### config.mk
export PLATFORM = ihp-sg13g2
export DESIGN_NAME = ifu_pc_gen_flat
export DESIGN_NICKNAME = d
export VERILOG_FILES = /design/src/rtl/ifu_pc_gen_if.sv /design/src/rtl/ifu_pc_gen.sv /design/src/flat_wrapper.sv
export SDC_FILE = /design/constraint.sdc
export NUM_CORES = 1
export LEC_CHECK = 0
export BUFFER_PORTS_ARGS = -buffer_cell sg13g2_buf_4
export CAP_MARGIN = 25
export CORE_ASPECT_RATIO = 1.25
export CORE_MARGIN = 20
export CORE_UTILIZATION = 51
export CTS_BUF_LIST = sg13g2_buf_16
export CTS_CLUSTER_SIZE = 8
export DETAILED_ROUTE_END_ITERATION = 10
export PLACE_DENSITY = 0.8
export SETUP_SLACK_MARGIN = 0.02
export SKIP_LAST_GASP = 1
export SYNTH_ARGS = -nofsm -noshare
export SYNTH_HDL_FRONTEND = slang
export SYNTH_SLANG_ARGS = --single-unit
### constraint.sdc
create_clock -name clk -period 2 [get_ports clk]
set_input_delay 0.2 -clock clk [delete_from_list [all_inputs] [get_ports clk]]
set_output_delay 0.2 -clock clk [all_outputs]
set_load 0.02 [all_outputs]
### src/rtl/ifu_pc_gen_if.sv
// Decode-side control and IM-side address signals of the PC generation stage.
// The master modport belongs to the control/consumer side; the slave modport belongs to ifu_pc_gen.
interface ifu_pc_gen_if #(
    parameter int unsigned ADDR_W = 10
);
    logic              stall;
    logic              halt;
    logic [1:0]        npc_sel;
    logic              br_taken;
    logic [15:0]       imm16;
    logic [25:0]       instr_index;
    logic [31:0]       jr_target;
    logic [31:0]       pc;
    logic [31:0]       pc4;
    logic [ADDR_W-1:0] im_addr;
    logic              fetch_valid;
    logic              fault;

    modport master (
        output stall, halt, npc_sel, br_taken, imm16, instr_index, jr_target,
        input  pc, pc4, im_addr, fetch_valid, fault
    );

    modport slave (
        input  stall, halt, npc_sel, br_taken, imm16, instr_index, jr_target,
        output pc, pc4, im_addr, fetch_valid, fault
    );
endinterface

### src/rtl/ifu_pc_gen.sv
// PC / next-PC stage feeding the instruction memory: BOOT -> RUN -> HALT sequencing.
// Optional macro IFU_FAULT_EN adds a sticky FAULT state for misaligned or out-of-range fetches.
module ifu_pc_gen #(
    parameter logic [31:0] PC_BASE  = 32'h0000_3000,
    parameter int unsigned ADDR_W   = 10,
    parameter int unsigned IM_WORDS = 1024
) (
    input logic          clk,
    input logic          rst_n,
    ifu_pc_gen_if.slave  bus
);

`ifdef IFU_FAULT_EN
    typedef enum logic [1:0] {StBoot, StRun, StHalt, StFault} state_e;
    localparam logic [32:0] PcLimit = {1'b0, PC_BASE} + 33'(4 * IM_WORDS);
`else
    typedef enum logic [1:0] {StBoot, StRun, StHalt} state_e;
`endif

    state_e      state_q, state_d;
    logic [31:0] pc_q, pc_d;
    logic [31:0] pc4;
    logic [31:0] br_off;
    logic [31:0] npc;
    logic [31:0] pc_off;
    logic        fetch_valid;
    logic        fault;

    assign pc4    = pc_q + 32'd4;
    assign br_off = {{14{bus.imm16[15]}}, bus.imm16, 2'b00};
    assign pc_off = pc_q - PC_BASE;

    always_comb begin
        npc = pc4;
        unique case (bus.npc_sel)
            2'b00: npc = pc4;
            2'b01: npc = bus.br_taken ? (pc4 + br_off) : pc4;
            2'b10: npc = {pc4[31:28], bus.instr_index, 2'b00};
`ifdef IFU_FAULT_EN
            // Keep the raw target so a misaligned jr can be trapped.
            2'b11: npc = bus.jr_target;
`else
            2'b11: npc = bus.jr_target & ~32'h3;
`endif
            default: npc = pc4;
        endcase
    end

`ifdef IFU_FAULT_EN
    logic npc_bad;
    assign npc_bad = (npc[1:0] != 2'b00) || (npc < PC_BASE) || ({1'b0, npc} >= PcLimit);
`endif

    always_comb begin
        state_d     = state_q;
        pc_d        = pc_q;
        fetch_valid = 1'b0;
        fault       = 1'b0;
        unique case (state_q)
            StBoot: state_d = StRun;
            StRun: begin
                fetch_valid = 1'b1;
                if (bus.halt) begin
                    state_d = StHalt;
                end else if (!bus.stall) begin
                    pc_d = npc;
`ifdef IFU_FAULT_EN
                    if (npc_bad) begin
                        state_d = StFault;
                    end
`endif
                end
            end
            StHalt: state_d = StHalt;
`ifdef IFU_FAULT_EN
            StFault: fault = 1'b1;
`endif
            default: state_d = StBoot;
        endcase
    end

    always_ff @(posedge clk or negedge rst_n) begin
        if (!rst_n) begin
            state_q <= StBoot;
            pc_q    <= PC_BASE;
        end else begin
            state_q <= state_d;
            pc_q    <= pc_d;
        end
    end

    assign bus.pc          = pc_q;
    assign bus.pc4         = pc4;
    assign bus.im_addr     = ADDR_W'(pc_off >> 2);
    assign bus.fetch_valid = fetch_valid;
    assign bus.fault       = fault;

endmodule

### src/flat_wrapper.sv
// flat-port wrapper written by rule: the top's interface ports become plain ports
module ifu_pc_gen_flat 
#(
    parameter logic [31:0] PC_BASE  = 32'h0000_3000,
    parameter int unsigned ADDR_W   = 10,
    parameter int unsigned IM_WORDS = 1024
)
  (clk, rst_n, bus_stall, bus_halt, bus_npc_sel, bus_br_taken, bus_imm16, bus_instr_index, bus_jr_target, bus_pc, bus_pc4, bus_im_addr, bus_fetch_valid, bus_fault);
  ifu_pc_gen_if #(.ADDR_W(ADDR_W)) bus_i ();
  input logic clk;
  input logic rst_n;
  input wire logic [$bits(bus_i.stall)-1:0] bus_stall;
  input wire logic [$bits(bus_i.halt)-1:0] bus_halt;
  input wire logic [$bits(bus_i.npc_sel)-1:0] bus_npc_sel;
  input wire logic [$bits(bus_i.br_taken)-1:0] bus_br_taken;
  input wire logic [$bits(bus_i.imm16)-1:0] bus_imm16;
  input wire logic [$bits(bus_i.instr_index)-1:0] bus_instr_index;
  input wire logic [$bits(bus_i.jr_target)-1:0] bus_jr_target;
  output wire logic [$bits(bus_i.pc)-1:0] bus_pc;
  output wire logic [$bits(bus_i.pc4)-1:0] bus_pc4;
  output wire logic [$bits(bus_i.im_addr)-1:0] bus_im_addr;
  output wire logic [$bits(bus_i.fetch_valid)-1:0] bus_fetch_valid;
  output wire logic [$bits(bus_i.fault)-1:0] bus_fault;
  assign bus_i.stall = bus_stall;
  assign bus_i.halt = bus_halt;
  assign bus_i.npc_sel = bus_npc_sel;
  assign bus_i.br_taken = bus_br_taken;
  assign bus_i.imm16 = bus_imm16;
  assign bus_i.instr_index = bus_instr_index;
  assign bus_i.jr_target = bus_jr_target;
  assign bus_pc = bus_i.pc;
  assign bus_pc4 = bus_i.pc4;
  assign bus_im_addr = bus_i.im_addr;
  assign bus_fetch_valid = bus_i.fetch_valid;
  assign bus_fault = bus_i.fault;
  ifu_pc_gen #(.PC_BASE(PC_BASE), .ADDR_W(ADDR_W), .IM_WORDS(IM_WORDS)) u_core (.clk(clk), .rst_n(rst_n), .bus(bus_i));
endmodule
==> results of run 1 <==
stage by stage:
| stage | util, % | setup TNS [ns] | setup slack, ns | total power (µW) | area (µm²) |
|---|---|---|---|---|---|
| finish | 75.1 | -2.53 | -0.203 | 6360 | 12800 |
| global route | 75.1 | -6.38 | -0.338 | 6730 | 12800 |
| CTS | 73.8 | -1.06 | -0.104 | 6180 | 12600 |
| detailed placement | 69.3 | -1.06 | -0.108 | 5120 | 11800 |
| global placement | 69.3 | -0.193 | -0.0366 | 5000 | 11800 |
| floorplan | - | -0.326 | -0.123 | 3620 | 9100 |
layout by cell type (no fill, tap or decap), types with 18 or more instances in the layout:
| cell | n |
|---|---|
| nand2b_1 | 18 |
| nor2_1 | 62 |
| dfrbpq_1 | 24 |
| buf_4 | 147 |
| xnor2_1 | 33 |
| nand4_1 | 21 |
| and2_1 | 19 |
| mux2_1 | 32 |
| buf_2 | 26 |
| inv_1 | 45 |
| nor3_1 | 31 |
| o21ai_1 | 66 |
| nand3_1 | 23 |
| buf_1 | 191 |
| a22oi_1 | 29 |
| nand2_1 | 74 |
| a21oi_1 | 49 |
flip-flops by register name, indices dropped and copies added, names as in the netlist:
signal / count
u_core.state_q: 2
u_core.bus.pc: 30
repair_timing:
item | CTS | global route
hold buffers | 0 | 0
setup buffers | 31 | 20
pin swaps | 35 | 32
gates resized for setup | 20 | 21
endpoints found under the setup margin | 24 | 34
final timing paths:
kind / to / slack [ns] / from / cells after the start
max in group asynchronous: u_core.bus.pc[12]$_DFFE_PN1P_ / 1.42 / rst_n / 2
hold / removal: u_core.state_q[0]$_DFFE_PN0P_ / 0.22 / bus_halt / 2
hold reg to reg: u_core.state_q[0]$_DFFE_PN0P_ / 0.28 / u_core.state_q[1]$_DFFE_PN0P_ / 1
setup / recovery: u_core.bus.pc[23]$_DFFE_PN0P_ / -0.20 / u_core.bus.pc[2]$_DFFE_PN0P_ / 15
min in group asynchronous: u_core.bus.pc[28]$_DFFE_PN0P_ / 0.24 / rst_n / 1
setup reg to reg: u_core.bus.pc[23]$_DFFE_PN0P_ / -0.20 / u_core.bus.pc[2]$_DFFE_PN0P_ / 15
worst max-delay path, delay by kind of cell, from the launching register on:
kind            cells  cell delay (ns)
compound gates      4             0.61
simple gates        5             0.60
buf+inv             5             0.50
flops               1             0.19
mux                 1             0.17
report_power, final:
part           internal [µW]  switching [µW]  total (µW)
registers               1260             213        1470
logic                   1860            2110        3970
clock network            663             251         914
total                   3780            2580        6360
cell type report:
class,instances,area [µm²]
clock buffers,9,408
clock inverters,7,38.1
fillers,798,4250
inverters,41,236
multi-input cells,609,6470
flip-flops and latches,32,1580
tie cells,5,36.3
repair buffers,375,4020
per-layer routing:
| layer | global-route usage [%] | up-vias |
|---|---|---|
| Metal5 | 0 | - |
| Metal4 | 0.799 | 8 |
| Metal3 | 15.9 | 492 |
| Metal2 | 34.2 | 3191 |
| Metal1 | - | 3325 |
logic make-up after synthesis:
group | after synthesis | share of synthesized area (%)
mux | 32 | 6.43
xor+xnor | 42 | 6.75
flops | 32 | 17.4
compound gates | 180 | 20.4
other cells | 1 | 0.0804
buf+inv | 137 | 12.2
simple gates | 355 | 36.8
==> impl_metrics.csv, run 1 <==
group,metric,value,unit
outcome,status,"finished, violations left",
outcome,violations,"setup timing",
clock_tree,cts_tree,"done",
die,die_y,189,µm
yosys,ys_seq_area_share,17.4,%
timing,rsz0062_at_grt,"true",
yosys,synthDominantCellAreaShare,17.4,%
placed_design,portBuffers,149,
timing,finalHoldViolCount,0,
die,pin_count,157,
flow_run,maxCapViolCount,0,
timing,fin_ws,-0.203,ns
die,nWellTaps,0,
pwr,ir_drop,0.0154,V
global_routing,grt_max_degree,9,
routing,first_iter_violations,642,
yosys,yosysTopAreaCell,"dfrbpq_1",
timing,fin_worst_skew,0.00462,ns
cells_and_area,n_antenna_cell,0,
cells_and_area,nets,1154,
timing,relSlewSlack,84.6,%
critical_path,end_kind,"flop",
yosys,synth_most_common_cell,"nand2_1",
routing,routedWlPerCell,26.2,µm
critical_path,crit_slowest_cell,"dfrbpq_2",
yosys,ys_top_cells_by_area,"dfrbpq_1 17%, o21ai_1 6.6%, mux2_1 6.4%",
routing,highest_layer,"Metal5",
routing,via_count,7016,
yosys,yosys-top-cells-count,"77 x nand2_1, 70 x buf_1, 66 x o21ai_1, 65 x nor2_1, 51 x a21oi_1",
routing,vias_per_cell,6.51,
critical_path,cp-start-kind,"flop",
yosys,yosysUniqueCellTypes,34,
timing,setup_viol,25,
cells_and_area,area_growth,41.6,%
critical_path,worstSetupPathType,"flop to flop",
clock_tree,cts_root_buf,"buf_16",
cells_and_area,layoutNonFillerInstCount,1078,
clock_tree,clock_path_buffers,2,
timing,drv_fanout,0,
clock_tree,cts_made_buffers,9,
critical_path,crit_chain,"buf_1, o21ai_1, nand4_1, a21o_1, a221oi_1, buf_2, nor4_2, buf_2, nor4_2, or3_1, buf_8, buf_1, mux2_1, a21oi_1, nand3b_1",
yosys,ys.flop_type,"dfrbpq_1",
die,die_w,159,µm
timing,clock.fmax,454,MHz
die,die_area,0.0300,mm²
worst_hold_path,hp-class,"input pin to flop",
yosys,postSynthCellCount,779,
pwr,power_density,498,mW/mm²
timing,holdWs,0.224,ns
routing,drc,0,
global_routing,grt_pass1_vias,6349,
routing,wl_metal2,14800,µm
yosys,yosysWarnings,1,
routing,route.antenna.remaining_nets,0,
yosys,synth_area_per_cell,11.6,µm²
yosys,synth.ff_latch_count,32,
pwr,p_leak,0.366,µW
die,coreArea,0.0170,mm²
placed_design,dpl.cell_count,1018,
critical_path,worstPathRequired,2.03,ns
global_routing,grt-ovfl-total,0,
critical_path,critPathMaxFanout,8,
routing,route.metal4.wl,2870,µm
critical_path,max_stage_delay,0.19,ns
global_routing,grtUsageTotal,12.1,%
timing,min_period,2.20,ns
routing,routed_wl,28200,µm
placed_design,place_congestion,0.570,
timing,slew_viol_final,0,
global_routing,grt_antenna_before_repair,0,
timing,fin_crit_sh,110,%
cells_and_area,layout-drive-gt1-share,22.1,%
die,rows,38,
timing,tightestPinTransition,0.387,ns
clock_tree,clock-sinks,32,
clock_tree,cts_max_level,3,
critical_path,arrival,2.24,ns
clock_tree,clk-insertion-delay-late,0.16,ns
routing,drtPass1Iterations,5,
clock_tree,clk_pin_slew,0.02,ns
die,start_util,53.0,%
global_routing,grt_pass1_wl,42800,µm
placed_design,dp_hpwl,22900,µm
yosys,syn_area,0.00903,mm²
routing,wl_metal3,10500,µm
Power figures use the tool's default switching activity.
==> inputs of run 2 (changes only) <==
CELL_PAD_IN_SITES_DETAIL_PLACEMENT = 0   (was default)
CELL_PAD_IN_SITES_GLOBAL_PLACEMENT = 1   (was default)
CORE_UTILIZATION = 37   (was 51)
GPL_TIMING_DRIVEN = 0   (was default)
PLACE_DENSITY = default   (was 0.8)
PLACE_DENSITY_LB_ADDON = 0.1   (was default)
==> run 2 against run 1 <==
Clock power grew 3.6%; sequential power is essentially flat; the flow still finishes with violations (setup timing); count of clock-buffer cells in the layout is the same; non-clock buffer count grew 38; register-to-register slack lost 0.26 ns; critical endpoint is now u_core.bus.pc[5]$_DFFE_PN0P_; critical path depth grew 9; worst hold slack lost 0.021 ns.
==> impl_metrics.csv, run 2 (synthesis gave the netlist of run 1 again) <==
group,metric,value,unit
timing,fin_crit_sh,123,%
cells_and_area,stdcell_area,0.0134,mm²
critical_path,rrSetupSlack,-0.46,ns
die,nWellTaps,0,
pwr,power_density,504,mW/mm²
critical_path,worstPathRequired,2.03,ns
timing,slew_viol_final,0,
global_routing,grt_antenna_before_repair,0,
timing,fin_worst_skew,0.00346,ns
routing,drc,0,
die,coreArea,0.0237,mm²
pwr,finalPower,6770,µW
routing,vias_per_cell,6.33,
global_routing,grt_pass1_wl,48700,µm
pwr,ir_drop,0.00854,V
clock_tree,cts_root_buf,"buf_16",
routing,routedWlPerCell,30.5,µm
critical_path,critPathMaxFanout,5,
timing,setup_viol,32,
routing,drtPass1Iterations,5,
flow_run,maxCapViolCount,0,
placed_design,place_congestion,0.544,
cells_and_area,nets,1192,
die,die_y,215,µm
routing,first_iter_violations,624,
clock_tree,cts_tree,"done",
routing,via_count,7060,
global_routing,grtUsageTotal,11.5,%
timing,drv_fanout,0,
routing,route.antenna.remaining_nets,0,
global_routing,grt_max_degree,9,
cells_and_area,layout-drive-gt1-share,24.6,%
cells_and_area,n_antenna_cell,0,
die,rows,45,
outcome,violations,"setup timing",
clock_tree,cts_made_buffers,9,
timing,min_period,2.46,ns
outcome,status,"finished, violations left",
clock_tree,clk-insertion-delay-late,0.17,ns
clock_tree,clk_pin_slew,0.02,ns
clock_tree,cts_max_level,3,
worst_hold_path,hp-class,"input pin to flop",
timing,finalHoldViolCount,0,
global_routing,grt-ovfl-total,0,
timing,clock.fmax,406,MHz
critical_path,end_kind,"flop",
placed_design,dp_hpwl,26200,µm
die,pin_count,157,
cells_and_area,final_cell_mix,"211 x buf_1, 139 x buf_4, 72 x nand2_1, 66 x o21ai_1, 57 x nor2_1",
die,start_util,38.1,%
timing,tightestPinTransition,0.526,ns
timing,relSlewSlack,79.0,%
global_routing,grt_pass1_vias,6520,
die,die_w,180,µm
die,die_area,0.0386,mm²
cells_and_area,fillers,1409,
clock_tree,clock-sinks,32,
cells_and_area,final_common_cell,"buf_1",
placed_design,portBuffers,136,
critical_path,worstSetupPathType,"flop to flop",
cells_and_area,area_growth,48.9,%
cells_and_area,largest_reg_flops,30,
pwr,p_leak,0.726,µW
timing,fin_ws,-0.460,ns
critical_path,cp-start-kind,"flop",
routing,routed_wl,34000,µm
placed_design,placed_area,0.0114,mm²
critical_path,arrival,2.49,ns
clock_tree,clock_path_buffers,2,
timing,rsz0062_at_grt,"true",
## run 2: worst paths after layout
path	from	endpoint	cells after the start
setup / recovery	u_core.bus.pc[2]$_DFFE_PN0P_	u_core.bus.pc[5]$_DFFE_PN0P_	24
hold / removal	bus_halt	u_core.state_q[0]$_DFFE_PN0P_	2
setup reg to reg	u_core.bus.pc[2]$_DFFE_PN0P_	u_core.bus.pc[5]$_DFFE_PN0P_	24
hold reg to reg	u_core.state_q[1]$_DFFE_PN0P_	u_core.state_q[0]$_DFFE_PN0P_	1
max in group asynchronous	rst_n	u_core.bus.pc[30]$_DFFE_PN0P_	4
min in group asynchronous	rst_n	u_core.bus.pc[7]$_DFFE_PN0P_	2
## run 2: layer usage
layer,up-vias,GRT usage (%),routed length (µm)
Metal1,3410,-,-
Metal2,3164,29.7,16800
Metal3,472,16.0,13300
Metal4,14,1.89,3860
Metal5,-,0,121
## run 2: layout make-up
| cell class | instances | area (µm²) | area share (%) |
|---|---|---|---|
| Multi-Input combinational cell | 609 | 6560 | 48.8 |
| Timing Repair Buffer | 322 | 3720 | 27.6 |
| Sequential cell | 32 | 1590 | 11.8 |
| Buffer | 91 | 882 | 6.56 |
| Clock buffer | 9 | 408 | 3.04 |
| Inverter | 41 | 227 | 1.69 |
| Tie cell | 5 | 36.3 | 0.270 |
| Clock inverter | 6 | 32.7 | 0.243 |
## run 2: timing repair
| item | in CTS | in global routing |
|---|---|---|
| hold buffers | 0 | 0 |
| pin swaps | 77 | 54 |
| endpoints found under the hold margin | 0 | 0 |
| setup buffers | 106 | 41 |
| endpoints found under the setup margin | 41 | 40 |
| gates resized for setup | 75 | 37 |
## run 2: power breakdown
part           total, µW  switching, µW  internal [µW]
sequential          1450            189           1260
combinational       4370           2250           2120
clock                947            285            662
total               6770           2720           4050
## run 2: worst max-delay path, stage by stage (launching register included)
cell and delay [ns]:
dfrbpq_2 0.19, buf_8 0.08, o21ai_1 0.17, buf_1 0.14, buf_8 0.08, buf_1 0.07
buf_1 0.07, buf_1 0.06, buf_1 0.06, buf_1 0.07, buf_1 0.08, buf_1 0.07
buf_1 0.08, buf_1 0.07, buf_1 0.06, buf_1 0.08, buf_1 0.07, buf_1 0.06
nand3_1 0.15, o21ai_1 0.12, mux2_1 0.14, o21ai_1 0.09, nor3_1 0.12, a21oi_1 0.05
o21ai_1 0.11
## run 2: through the flow
| step | setup TNS, ns | hold slack [ns] | util, % | instances | setup slack [ns] |
|---|---|---|---|---|---|
| 2_1_floorplan | -0.326 | 0.233 | - | 783 | -0.123 |
| 3_3_place_gp | -7.68 | 0.242 | 46.8 | 919 | -0.487 |
| 3_5_place_dp | -22.15 | 0.251 | 48.3 | 970 | -1.05 |
| 4_1_cts | -6.93 | 0.190 | 55.4 | 1087 | -0.371 |
| 5_1_grt | -11.97 | 0.198 | 56.8 | 1115 | -0.528 |
| 6_report | -7.72 | 0.203 | 56.8 | 1115 | -0.460 |
